`config.mk`:
```
export PLATFORM = asap7
export DESIGN_NAME = axis_fifo_rd_if
export DESIGN_NICKNAME = d
export VERILOG_FILES = /design/src/rtl/axis_fifo_pkg.sv /design/src/rtl/axis_fifo_rd_if_skid.sv /design/src/rtl/axis_fifo_rd_if.sv
export SDC_FILE = /design/constraint.sdc
export NUM_CORES = 1
export LEC_CHECK = 0
export ABC_AREA = 1
export BUFFER_PORTS_ARGS = -buffer_cell BUFx3_ASAP7_75t_R
export CORE_MARGIN = 1.2
export CORE_UTILIZATION = 62
export CORNER = TC
export DETAILED_ROUTE_END_ITERATION = 10
export GPL_TIMING_DRIVEN = 0
export HOLD_SLACK_MARGIN = 15.0
export PLACE_DENSITY = 0.88
export SETUP_SLACK_MARGIN = 30.0
export SLEW_MARGIN = 20
export SYNTH_ARGS = -nofsm -noshare
export SYNTH_HDL_FRONTEND = slang
export SYNTH_SLANG_ARGS = --single-unit
```
`constraint.sdc`:
```
# times in ps, capacitances in fF
create_clock -name rd_clk -period 580 [get_ports rd_clk]
set_input_delay 145 -clock rd_clk [delete_from_list [all_inputs] [get_ports rd_clk]]
set_output_delay 145 -clock rd_clk [all_outputs]
set_load 10 [all_outputs]
```
`src/rtl/axis_fifo_pkg.sv`:
```
// axis_fifo_pkg
// Shared definitions for the AXIS data FIFO read-side adapter.
//   occ_e        : occupancy of the two-entry output buffer (EMPTY/ONE/FULL)
//   axis_word_t  : FIFO word layout {tlast, tkeep, tdata} at the default widths
//   field offsets: bit positions of each field inside a FIFO word
package axis_fifo_pkg;

  localparam int AXIS_DATA_W = 32;
  localparam int AXIS_KEEP_W = AXIS_DATA_W / 8;
  localparam int AXIS_FIFO_W = AXIS_DATA_W + AXIS_KEEP_W + 1;

  // Field offsets for the default widths
  localparam int TDATA_LSB = 0;
  localparam int TKEEP_LSB = AXIS_DATA_W;
  localparam int TLAST_BIT = AXIS_DATA_W + AXIS_KEEP_W;

  typedef enum logic [1:0] {
    EMPTY = 2'd0,
    ONE   = 2'd1,
    FULL  = 2'd2
  } occ_e;

  typedef struct packed {
    logic                   tlast;
    logic [AXIS_KEEP_W-1:0] tkeep;
    logic [AXIS_DATA_W-1:0] tdata;
  } axis_word_t;

  // Word width implied by a given data/keep width
  function automatic int fifo_word_w(input int dw, input int kw);
    return dw + kw + 1;
  endfunction

endpackage

```
`src/rtl/axis_fifo_rd_if_skid.sv`:
```
// axis_skid_buf
// Two-register output buffer with occupancy FSM. 'main' always drives the
// outputs; 'skid' holds one spare word so the upstream pop never depends
// combinationally on downstream ready.
// Ports:
//   clk, rst_n   clock, asynchronous active-low reset
//   i_push       a word is written this cycle (must only be high when o_can_push)
//   i_data       word to write
//   o_can_push   buffer has room (occupancy != FULL)
//   o_valid      main holds a word
//   o_data       contents of main
//   i_ready      downstream ready
//   o_xfer       a word leaves main this cycle
module axis_skid_buf
  import axis_fifo_pkg::*;
#(
  parameter int WIDTH = AXIS_FIFO_W
) (
  input  logic             clk,
  input  logic             rst_n,
  input  logic             i_push,
  input  logic [WIDTH-1:0] i_data,
  output logic             o_can_push,
  output logic             o_valid,
  output logic [WIDTH-1:0] o_data,
  input  logic             i_ready,
  output logic             o_xfer
);

  occ_e             r_occ;
  occ_e             w_occ_next;
  logic [WIDTH-1:0] r_main;
  logic [WIDTH-1:0] r_skid;
  logic             w_xfer;
  logic             w_load_main_in;
  logic             w_load_main_skid;
  logic             w_load_skid;

  // Derived from registered state only, so no path from i_ready back to o_valid
  assign w_xfer = (r_occ != EMPTY) && i_ready;
  assign o_xfer = w_xfer;
  assign o_data = r_main;

  // State register
  always_ff @(posedge clk or negedge rst_n) begin
    if (!rst_n) begin
      r_occ <= EMPTY;
    end else begin
      r_occ <= w_occ_next;
    end
  end

  // Next-state logic
  always_comb begin
    w_occ_next = r_occ;
    unique case (r_occ)
      EMPTY: if (i_push) w_occ_next = ONE;
      ONE: begin
        if (i_push && !w_xfer)      w_occ_next = FULL;
        else if (!i_push && w_xfer) w_occ_next = EMPTY;
      end
      FULL:    if (w_xfer) w_occ_next = ONE;
      default: w_occ_next = EMPTY;
    endcase
  end

  // Output / datapath-control logic
  always_comb begin
    o_valid          = (r_occ != EMPTY);
    o_can_push       = (r_occ != FULL);
    w_load_main_in   = 1'b0;
    w_load_main_skid = 1'b0;
    w_load_skid      = 1'b0;
    unique case (r_occ)
      EMPTY: w_load_main_in = i_push;
      ONE: begin
        // Word leaving and word arriving together: replace main, no bubble
        w_load_main_in = i_push && w_xfer;
        w_load_skid    = i_push && !w_xfer;
      end
      FULL:    w_load_main_skid = w_xfer;
      default: ;
    endcase
  end

  always_ff @(posedge clk or negedge rst_n) begin
    if (!rst_n) begin
      r_main <= '0;
      r_skid <= '0;
    end else begin
      if (w_load_main_in)        r_main <= i_data;
      else if (w_load_main_skid) r_main <= r_skid;
      if (w_load_skid)           r_skid <= i_data;
    end
  end

endmodule

```
`src/rtl/axis_fifo_rd_if.sv`:
```
// axis_fifo_rd_if
// AXI-Stream master on the read side of the async AXIS data FIFO. Pops the
// show-ahead FIFO into a two-entry buffer and counts packets (tlast beats).
// Ports:
//   rd_clk, rd_rst_n   read clock, asynchronous active-low reset
//   fifo_rd_data       head-of-FIFO word {tlast, tkeep, tdata}
//   fifo_empty         FIFO empty flag
//   fifo_rd_en         pop request
//   m_axis_*           AXI4-Stream master
//   pkt_cnt            packets transferred since reset (wraps)
module axis_fifo_rd_if
  import axis_fifo_pkg::*;
#(
  parameter int DATA_WIDTH = 32,
  parameter int KEEP_WIDTH = DATA_WIDTH / 8,
  parameter int FIFO_WIDTH = DATA_WIDTH + KEEP_WIDTH + 1,
  parameter int PKT_CNT_W  = 16
) (
  input  logic                  rd_clk,
  input  logic                  rd_rst_n,
  input  logic [FIFO_WIDTH-1:0] fifo_rd_data,
  input  logic                  fifo_empty,
  output logic                  fifo_rd_en,
  output logic [DATA_WIDTH-1:0] m_axis_tdata,
  output logic [KEEP_WIDTH-1:0] m_axis_tkeep,
  output logic                  m_axis_tlast,
  output logic                  m_axis_tvalid,
  input  logic                  m_axis_tready,
  output logic [PKT_CNT_W-1:0]  pkt_cnt
);

  localparam int W_TKEEP_LSB = DATA_WIDTH;
  localparam int W_TLAST_BIT = DATA_WIDTH + KEEP_WIDTH;

  generate
    if (FIFO_WIDTH != fifo_word_w(DATA_WIDTH, KEEP_WIDTH)) begin : g_bad_fifo_width
      $error("axis_fifo_rd_if: FIFO_WIDTH must equal DATA_WIDTH+KEEP_WIDTH+1");
    end
    if ((DATA_WIDTH % 8) != 0) begin : g_bad_data_width
      $error("axis_fifo_rd_if: DATA_WIDTH must be a multiple of 8");
    end
  endgenerate

  logic                  w_can_push;
  logic                  w_xfer;
  logic [FIFO_WIDTH-1:0] w_out_word;
  logic [PKT_CNT_W-1:0]  r_pkt_cnt;

  assign fifo_rd_en = !fifo_empty && w_can_push;

  axis_skid_buf #(
    .WIDTH (FIFO_WIDTH)
  ) u_buf (
    .clk        (rd_clk),
    .rst_n      (rd_rst_n),
    .i_push     (fifo_rd_en),
    .i_data     (fifo_rd_data),
    .o_can_push (w_can_push),
    .o_valid    (m_axis_tvalid),
    .o_data     (w_out_word),
    .i_ready    (m_axis_tready),
    .o_xfer     (w_xfer)
  );

  assign m_axis_tdata = w_out_word[DATA_WIDTH-1:0];
  assign m_axis_tkeep = w_out_word[W_TLAST_BIT-1:W_TKEEP_LSB];
  assign m_axis_tlast = w_out_word[W_TLAST_BIT];

  always_ff @(posedge rd_clk or negedge rd_rst_n) begin
    if (!rd_rst_n) begin
      r_pkt_cnt <= '0;
    end else if (w_xfer && m_axis_tlast) begin
      r_pkt_cnt <= r_pkt_cnt + PKT_CNT_W'(1);
    end
  end

  assign pkt_cnt = r_pkt_cnt;

endmodule

```
# Word-level counts from Yosys, hierarchy flattened
# Index checks and enable logic that the tools add are counted.
# totals
word_cells	34
ff_bits	92
mem_count	0
latch_bits	0
output_inout_bits	55
input_bits	41
mem_bits_ro	0
mem_bits_rw	0
# op_classes
n_mux	10
shift	0
n_reduce_logical	13
bitwise_logic	0
order_cmp	0
div	0
eq_ne	6
n_addsub	1
multipliers	0
# op_table
cell	n
2-to-1 mux 37 bit	2
adder 16 x 1 -> 16 bit, second input constant	1
2-to-1 mux 2 bit	4
logical AND 1 bit	6
case mux 2 bit (3 select lines)	1
inequality test 2 x 1 -> 1 bit, second input constant	2
nonzero test 2 bit	2
logical NOT 1 bit	3
inequality test 3 x 1 -> 1 bit, second input constant	1
AND reduction 3 bit	1
== test 2 x 1 -> 1 bit, second input constant	1
== test 2 bit, second input constant	1
logical NOT 2 bit	1
2-to-1 mux 1 bit	2
inequality test 2 bit, second input constant	1
case mux 1 bit (2 select lines)	1

# Depth between registers and ports, before layout
# Gate-level depths: netlist of the first run.
# depth
depth_word	7
ltp_mapped	8
ltp_nobuf	7

# Cells and area by module
# Synthesis of the first run repeated with hierarchy kept, for this count alone.
# hier_totals
cells_unflattened	522
hier_area_um2	77.566
# by_module_without_submodules
module	n_inst	cells_per_inst	area_each_um2	seq_area_each_um2
axis_skid_buf	1	425	62.577	28.810
axis_fifo_rd_if	1	97	14.988	6.065

# Worst setup path after synthesis of the first run
# Ideal clock, no wire load.
# synth_path
kind	input port to output port
startpoint	input port fifo_empty
endpoint	output port fifo_rd_en
n_path_buf	0
required_time_ps	435.0
cell_stages	1
t_arrival_ps	189.1
slack_ps	245.9
cell_sequence	NOR2x1
# synth_between
elab_chain_len	2
# synth_rtl
element	line_no	rtl
start: declaration	axis_fifo_rd_if.sv:22	input logic fifo_empty,
logical NOT 1 bit	axis_fifo_rd_if.sv:49	assign fifo_rd_en = !fifo_empty && w_can_push;
logical AND 1 bit	axis_fifo_rd_if.sv:49	
end: declaration	axis_fifo_rd_if.sv:23	output logic fifo_rd_en,
# No other way between the ends.

# Worst setup path in the final report of the first run
# layout_path
startpoint	register u_buf.r_occ[0]
endpoint	output port fifo_rd_en
# layout_between
elab_chain_len	2
# layout_rtl
element	line_no	rtl
start: declaration	axis_fifo_rd_if_skid.sv:30	occ_e r_occ;
start signal: assignment	axis_fifo_rd_if_skid.sv:49	r_occ <= w_occ_next;
inequality test 2 bit	axis_fifo_rd_if_skid.sv:70	o_can_push = (r_occ != FULL);
logical AND 1 bit	axis_fifo_rd_if.sv:49	
# No other way between the ends.

==> metrics.txt, run 1 <==
MaxCap Viol Count=0; fin worst setup slack=195 ps; Pre-antenna DRT Iters=3; Max Slew Vio Count=0; mapped cell area=72.0 um2; vias in the first global route=4695; setup slack at placement=228 ps; Setup CP Type=reg2out; Max Freq=2600 MHz; critical-path cell list=INVx3, NOR2x2, NOR2x1, BUFx3; Final Skew=4.26 ps; Total Wirelength=1320 um; post-CTS sizing=0; Cell Pwr Density=10200 nW/um2; Crit-path slowest cell=DFFASRHQNx1; first-pass GRT wire length=2260 um; synth unique cells=26; Reg area=34.9 um2; clk sinks=92; Hold Buf Count CTS=0; die width=13.2 um; CTS tree=built; IO Pins=96; post-layout net count=721; share of cells above drive strength 1=30.1%; M2 WL=455 um; Buffers on Ports=95; Crit path max-delay family=flip-flops; Via density=6.15; Worst setup SP type=flip-flop; CTS Buffer Depth=2; number of core rows=39; CP Max Fanout=3; area of the multi-input gates=30.6 um2; Setup Fix Bufs, Post-CTS=0; remaining antenna violation count=0; status=complete, no violations; top-area cell type share of the netlist area=48.5%; post-route DRC violation count=0; die area=174 um2; DR WL/cell=1.73 um; DR iter-0 viols=96; Final GP Congestion=0.574; DR WL M3=673 um; setup tns final=0 ps; WP data required=435 ps; H-Tree Depth=3; register area share after synthesis=48.5%; WP data arrival=240 ps; Final period util=66.4%; clock root buffer=BUFx4; DP Wirelength=1020 um; Hold/Removal Path Class=reg2reg; largest net degree at the start of global routing=37; Hold Vio Cnt, Final=0; clock latency on the worst-skew pair=65 ps; grt ovf=0; yosys warns=1; Core Area=113 um2; Initial Util=63.9%; RSZ-0062 raised after global routing=no; Synth Area per Inst=0.150 um2; routed wl M4=132 um; number of diodes=0; Layout area overhead=23.3%; clock transition at the registers of the reported paths=28 ps; Buf/Inv on CP=2; GRT Total Usage=9.79%; Die Y=13.2 um; FILL cells=580; Vias=4691; Post-Synthesis Cells=481; flops & latches, synth=92; Worst setup EP type=output pin; final setup fails=0; Min Clock Period, post-route=385 ps; worst vdd ir=5780 uV; cell taking the most area after synthesis=DFFASRHQNx1; Worst slew margin=76.8%; Num CTS Buffers=9; Slew @ Worst Pin=74.1 ps; largest cells by area after synthesis=DFFASRHQNx1, NOR2x1, OAI21x1, NAND2x1, OA21x2; CP peak stage delay=89 ps; leakage power=0.0624 uW
[layout by cell type, fill, tap and decap left out, types with 3 or more instances in the layout]
cell / n
XOR2x2: 6
OA21x2: 41
AND2x2: 3
INVx2: 3
INVx3: 5
INVx1: 54
NAND2x1: 49
NAND2x2: 8
AOI21x1: 3
AO21x1: 38
BUFx6f: 4
BUFx4f: 3
NOR2x1: 96
BUFx3: 103
NAND3x1: 8
OAI21x1: 39
BUFx4: 9
BUFx12f: 7
DFFASRHQNx1: 92
BUFx2: 3
XOR2x1: 4
NOR2x2: 4
TIEHIx1: 92
[logic make-up after synthesis]
family                    after synthesis  synth area share (%)
other                                   1                0.0608
AOI/OAI and AO/OA                     122                  17.4
xor gates and xnor gates               10                  2.31
and+or+nand+nor                       172                  22.9
buffers and inverters                  84                  8.89
DFF                                    92                  48.5
[sequential cells by signal, indices dropped and copies added (netlist names)]
register,cells
u_buf.r_skid,37
u_buf.r_occ,2
pkt_cnt,16
u_buf.o_data,37
[report_power, final]
| part | total, uW | switching [uW] | internal [uW] |
|---|---|---|---|
| combinational | 478 | 305 | 173 |
| clock | 102 | 64.1 | 38.3 |
| sequential | 328 | 45.2 | 282 |
| total | 908 | 414 | 493 |
[layer usage]
layer | part of all wire (%) | track usage [%] | vias to the layer above
M7 | 0 | 0 | -
M6 | 0 | 0 | 0
M5 | 4.6 | 3.85 | 0
M4 | 10 | 2.50 | 63
M3 | 51 | 19.9 | 310
M2 | 34 | 21.7 | 2524
M1 | - | - | 1794
[Yosys cell counts]
cell and number:
AND2x2 3, NAND3x1 8, OAI21x1 39, AO21x2 1
AO21x1 38, INVx2 3, BUFx4f 3, XOR2x1 4
AOI21x1 3, INVx1 54, INVx3 1, BUFx6f 4
BUFx12f 7, NAND2x1 49, TIEHIx1 1, INVx5 1
NOR2x1 96, NAND2x2 8, DFFASRHQNx1 92, AND3x1 2
BUFx3 8, OA21x2 41, NOR2x2 4, NOR3x1 2
XOR2x2 6, BUFx2 3
[metrics by stage]
step	utilization (%)	power, uW	hold slack (ps)	instances	area [um2]
CTS	78.8	912	62.6	763	88.7
global route	78.8	937	67.1	763	88.7
detailed placement	77.4	812	63.6	747	87.2
finish	78.8	908	62.6	763	88.7
floorplan	-	713	59.3	572	75.9
global placement	76.9	804	61.0	745	86.5
[final timing paths]
path | from | end | slack (ps) | cells past startpoint
worst max register to register | u_buf.r_occ[0]$_DFFE_PN0P_ | u_buf.o_data[15]$_DFFE_PN0P_ | 321 | 8
worst max-delay path | u_buf.r_occ[0]$_DFFE_PN0P_ | fifo_rd_en | 195 | 4
min in group asynchronous | rd_rst_n | u_buf.o_data[1]$_DFFE_PN0P_ | 78 | 1
worst min register to register | pkt_cnt[13]$_DFFE_PN0P_ | pkt_cnt[13]$_DFFE_PN0P_ | 63 | 1
max in group asynchronous | rd_rst_n | pkt_cnt[5]$_DFFE_PN0P_ | 396 | 3
worst min-delay path | pkt_cnt[13]$_DFFE_PN0P_ | pkt_cnt[13]$_DFFE_PN0P_ | 63 | 1
[final cells by class]
type / instances / share of cell area, %
tap: 78 / 2.56
timing repair buffer: 97 / 10.1
multi-input combinational: 304 / 34.5
inverter: 59 / 3.06
sequential: 92 / 39.3
tie: 92 / 4.53
clock inverter: 6 / 0.526
buffer: 25 / 4.16
clock buffer: 10 / 1.23
(Power assumes the default switching activity.)
==> run 2, diff against run 1 <==
--- a/config.mk
+++ b/config.mk
@@ -8,12 +8,12 @@
 export ABC_AREA = 1
 export BUFFER_PORTS_ARGS = -buffer_cell BUFx3_ASAP7_75t_R
 export CORE_MARGIN = 1.2
-export CORE_UTILIZATION = 62
+export CORE_UTILIZATION = 52
 export CORNER = TC
 export DETAILED_ROUTE_END_ITERATION = 10
 export GPL_TIMING_DRIVEN = 0
 export HOLD_SLACK_MARGIN = 15.0
-export PLACE_DENSITY = 0.88
+export PLACE_DENSITY = 0.79
 export SETUP_SLACK_MARGIN = 30.0
 export SLEW_MARGIN = 20
 export SYNTH_ARGS = -nofsm -noshare
==> constraint.sdc (replaced) <==
# times in ps, capacitances in fF
create_clock -name rd_clk -period 330 [get_ports rd_clk]
set_input_delay 82.5 -clock rd_clk [delete_from_list [all_inputs] [get_ports rd_clk]]
set_output_delay 82.5 -clock rd_clk [all_outputs]
set_load 10 [all_outputs]
==> run 2 against run 1 <==
Clock power rose by 93%. First-iteration DRC count shrank 11%. Final cell count increased by 2.1%. Sequential power rose by 75%. Hold slack worse by 35 ps. Largest cell class unchanged. Highest routed layer unchanged.
==> metrics.txt, run 2 (synthesized netlist as in run 1, its figures left out) <==
IO Pins=96; fin worst setup slack=37.0 ps; Num CTS Buffers=9; clk sinks=92; number of diodes=0; MaxCap Viol Count=0; reg2reg path depth=7; Total Wirelength=1340 um; WP data arrival=211 ps; die width=14.2 um; leakage power=0.0642 uW; Buf/Inv on CP=2; commonest cells after routing, fill and taps aside=BUFx3, NOR2x1, DFFASRHQNx1, TIEHIx1, INVx1; Setup CP Type=reg2out; setup slack at placement=57.4 ps; setup tns final=0 ps; H-Tree Depth=3; status=complete, no violations; Crit-path slowest cell=DFFASRHQNx1; worst vdd ir=7370 uV; remaining antenna violation count=0; Pre-antenna DRT Iters=3; CTS tree=built; Worst setup SP type=flip-flop; critical-path cell list=INVx3, NOR2x2, NOR2x1, BUFx6f; Worst slew margin=76.6%; largest net degree at the start of global routing=33; non-filler cells, final=779; Layout area overhead=25.3%; Final GP Congestion=0.551; Die Y=14.2 um; Core Area=136 um2; Final Skew=4.81 ps; Min Clock Period, post-route=293 ps; DR iter-0 viols=85; WP data required=248 ps; CP Max Fanout=3; Max Slew Vio Count=0; Buffers on Ports=95; commonest non-fill, non-tap cell in the layout=BUFx3; Max Freq=3410 MHz; CP peak stage delay=72 ps; DP Wirelength=1020 um; clock transition at the registers of the reported paths=27 ps; final setup fails=0; Vias=4702; area of the multi-input gates=30.6 um2; Hold/Removal Path Class=in2async; Worst setup EP type=output pin; FILL cells=702; first-pass GRT wire length=2200 um; Crit path max-delay family=flip-flops; grt ovf=0; Cell Pwr Density=18000 nW/um2; cell count along the critical path=4; vias in the first global route=4641; CTS Buffer Depth=2; share of cells above drive strength 1=30.9%; Via density=6.04; post-route DRC violation count=0; Hold Vio Cnt, Final=0; Reg area=34.9 um2; Slew @ Worst Pin=74.9 ps; fin util=66.3%; clock root buffer=BUFx4; die area=201 um2; clock latency on the worst-skew pair=65 ps; GRT Total Usage=8.58%; RSZ-0062 raised after global routing=yes; number of core rows=43; Tot Pwr=1620 uW; dpl cells=756; Initial Util=52.9%; post-layout net count=729; Final period util=88.8%; DR WL/cell=1.72 um
==> run 2: layout make-up <==
| type | count | share of cell area (%) |
|---|---|---|
| repair buffers | 105 | 11.0 |
| clock buffers | 13 | 1.71 |
| inverters | 59 | 3.01 |
| tie cells | 92 | 4.46 |
| plain buffers | 25 | 4.09 |
| clock inverters | 3 | 0.243 |
| flip-flops and latches | 92 | 38.7 |
| multi-input cells | 304 | 34.0 |
| well taps | 86 | 2.78 |
==> run 2: per-stage QoR <==
step | hold WS [ps] | instance area [um2]
floorplan | 59.3 | 75.9
global placement | 61.0 | 86.8
detailed placement | 62.2 | 87.7
CTS | 26.0 | 89.8
global route | 23.8 | 90.1
finish | 27.7 | 90.1
==> run 2: metal layers <==
metal  GRT usage (%)  vias to the layer above  wire (um)  share of wire (%)
M5              3.32                        0         55                4.1
M7                 0                        -          0                  0
M3              17.1                      279        653                 49
M2              18.6                     2556        489                 36
M4              3.21                       58        142                 11
M6                 0                        0          0                  0
M1                 -                     1809          -                  -
==> run 2: worst paths after layout <==
check	startpoint	to	slack, ps
worst max-delay path	u_buf.r_occ[0]$_DFFE_PN0P_	fifo_rd_en	37
worst min register to register	pkt_cnt[13]$_DFFE_PN0P_	pkt_cnt[13]$_DFFE_PN0P_	61
worst max register to register	u_buf.r_occ[0]$_DFFE_PN0P_	u_buf.r_skid[14]$_DFFE_PN0P_	53
worst min-delay path	rd_rst_n	u_buf.o_data[23]$_DFFE_PN0P_	28
min in group rd_clk	fifo_rd_data[0]	u_buf.o_data[0]$_DFFE_PN0P_	33
max in group asynchronous	rd_rst_n	u_buf.o_data[28]$_DFFE_PN0P_	181
==> run 2: what timing repair did <==
| item | in CTS | in global routing |
|---|---|---|
| hold buffers | 1 | 0 |
| setup buffers | 2 | 4 |
| resized for setup | 3 | 1 |
| pin swaps | 0 | 3 |
| endpoints found under the setup margin | 2 | 2 |
| hold endpoints to repair | 13 | 0 |
==> run 2: power by group <==
group | switching, uW | total (uW) | internal [uW]
clock network | 108 | 197 | 88.6
logic | 540 | 853 | 314
registers | 77.3 | 574 | 496
total | 725 | 1620 | 899
==> run 3, diff against run 2 <==
--- a/config.mk
+++ b/config.mk
@@ -6,14 +6,17 @@
 export NUM_CORES = 1
 export LEC_CHECK = 0
 export ABC_AREA = 1
-export BUFFER_PORTS_ARGS = -buffer_cell BUFx3_ASAP7_75t_R
+export BUFFER_PORTS_ARGS = -buffer_cell BUFx2_ASAP7_75t_R
+export CELL_PAD_IN_SITES_DETAIL_PLACEMENT = 1
+export CELL_PAD_IN_SITES_GLOBAL_PLACEMENT = 1
 export CORE_MARGIN = 1.2
-export CORE_UTILIZATION = 52
+export CORE_UTILIZATION = 41
 export CORNER = TC
 export DETAILED_ROUTE_END_ITERATION = 10
+export GPL_ROUTABILITY_DRIVEN = 1
 export GPL_TIMING_DRIVEN = 0
 export HOLD_SLACK_MARGIN = 15.0
-export PLACE_DENSITY = 0.79
+export PLACE_DENSITY_LB_ADDON = 0.1
 export SETUP_SLACK_MARGIN = 30.0
 export SLEW_MARGIN = 20
 export SYNTH_ARGS = -nofsm -noshare
==> run 3 against run 2 <==
Fmax decreased by 0.13%. Sequential power hardly changed. Combinational power down 2%. Clock skew is 1.1 ps lower. Flip-flop and latch count stayed put. Final cell count is 2.1% higher. Utilization down 14 points. Final area shrank 0.21%.
==> metrics.txt, run 3 (synthesized netlist as in run 1, its figures left out) <==
final setup fails=0; CP peak stage delay=71 ps; die width=15.6 um; MaxCap Viol Count=0; Layout area overhead=25.0%; critical-path cell list=INVx3, NOR2x2, NOR2x1, BUFx6f; Worst setup EP type=output pin; IO Pins=96; setup slack at placement=46.5 ps; Num CTS Buffers=9; WP data required=248 ps; WP data arrival=211 ps; CTS Buffer Depth=2; status=complete, no violations; post-route DRC violation count=0; Die Y=15.6 um; clk sinks=92; Crit path max-delay family=flip-flops; Final Skew=3.75 ps; first-pass GRT wire length=2420 um; share of cells above drive strength 1=31.5%; Setup CP Type=reg2out; DP Wirelength=1100 um; CTS tree=built; Vias=4763; Max Freq=3410 MHz; Slew @ Worst Pin=74.8 ps; Via density=5.99; die area=245 um2; Worst setup SP type=flip-flop; fin worst setup slack=36.6 ps; GRT Total Usage=7.62%; Initial Util=42.1%; clock root buffer=BUFx4; Clock Power Share=13.1%; Max Slew Vio Count=0; Final period util=88.9%; clock latency on the worst-skew pair=65 ps; grt ovf=0; post-layout net count=736; clock transition at the registers of the reported paths=27 ps; setup tns final=0 ps; dpl cells=765; commonest cells after routing, fill and taps aside=NOR2x1, BUFx2, DFFASRHQNx1, TIEHIx1, INVx1; non-filler cells, final=795; DR WL M3=743 um; Hold Vio Cnt, Final=0; Cell Pwr Density=18000 nW/um2; Worst slew margin=76.6%; CP Max Fanout=3; Buf/Inv on CP=2; FILL cells=1215; worst vdd ir=3980 uV; Core Area=171 um2; Min Clock Period, post-route=293 ps; Pint=895 uW; remaining antenna violation count=0; DR iter-0 viols=84; Pre-antenna DRT Iters=3; M2 WL=563 um; number of diodes=0; Hold/Removal Path Class=in2async; Crit-path slowest cell=DFFASRHQNx1; vias in the first global route=4877; Buffers on Ports=95; commonest non-fill, non-tap cell in the layout=NOR2x1; Tot Pwr=1620 uW; largest net degree at the start of global routing=42; Final GP Congestion=0.531; leakage power=0.0624 uW; routed wl M4=101 um; RSZ-0062 raised after global routing=yes; Total Wirelength=1470 um; P_sw=721 uW; number of core rows=48; H-Tree Depth=3; DR WL/cell=1.85 um; Seq pwr share=35.3%; Comb power frac=51.6%; Sw Ratio=44.6%; Fin Hold WS=30.2 ps
[run 3: routing by layer]
layer  vias up  GRT usage, %  share of wire [%]
M7           -             0                  0
M6           0             0                  0
M5           0          2.82                4.3
M4          68          2.13                6.9
M3         207          15.9                 50
M2        2664          16.3                 38
M1        1824             -                  -
[run 3: power groups by stage]
stage	Combinational, uW	Clock [uW]	Sequential (uW)
floorplan	676	0	577
global placement	804	0	584
detailed placement	814	0	586
CTS	824	217	575
global route	872	227	579
finish	834	211	571
[run 3: path summary, 6_finish.rpt]
check	from	end	slack, ps	depth (start not counted)
max	u_buf.r_occ[0]$_DFFE_PN0P_	fifo_rd_en	37	4
min	rd_rst_n	u_buf.o_data[6]$_DFFE_PN0P_	30	2
max reg2reg	u_buf.r_occ[0]$_DFFE_PN0P_	u_buf.r_skid[13]$_DFFE_PN0P_	55	7
min reg2reg	pkt_cnt[13]$_DFFE_PN0P_	pkt_cnt[13]$_DFFE_PN0P_	60	1
max in group asynchronous	rd_rst_n	pkt_cnt[9]$_DFFE_PN0P_	193	4
min in group rd_clk	fifo_rd_data[6]	u_buf.o_data[6]$_DFFE_PN0P_	36	3
[run 3: area by class of cell]
type | instances | area [um2] | area share (%)
inverter | 59 | 2.71 | 3.01
clock buffer | 15 | 1.90 | 2.11
tie | 92 | 4.02 | 4.47
buffer | 25 | 3.69 | 4.10
multi-input combinational | 304 | 30.6 | 34.1
timing repair buffer | 112 | 9.32 | 10.4
tap | 96 | 2.80 | 3.11
sequential | 92 | 34.9 | 38.8
[run 3: per-stage QoR]
step                      area, um2  util (%)
after global routing           90.0      52.7
after detailed placement       86.6      50.7
final                          90.0      52.7
after CTS                      88.9      52.0
after floorplan                75.9         -
after global placement         85.7      50.2
[run 3: repair_timing]
item | CTS | global route
hold endpoints to repair | 3 | 0
pin swaps | 0 | 1
gates resized for setup | 6 | 3
endpoints found under the setup margin | 3 | 8
setup buffers | 2 | 12
hold buffers | 1 | 0
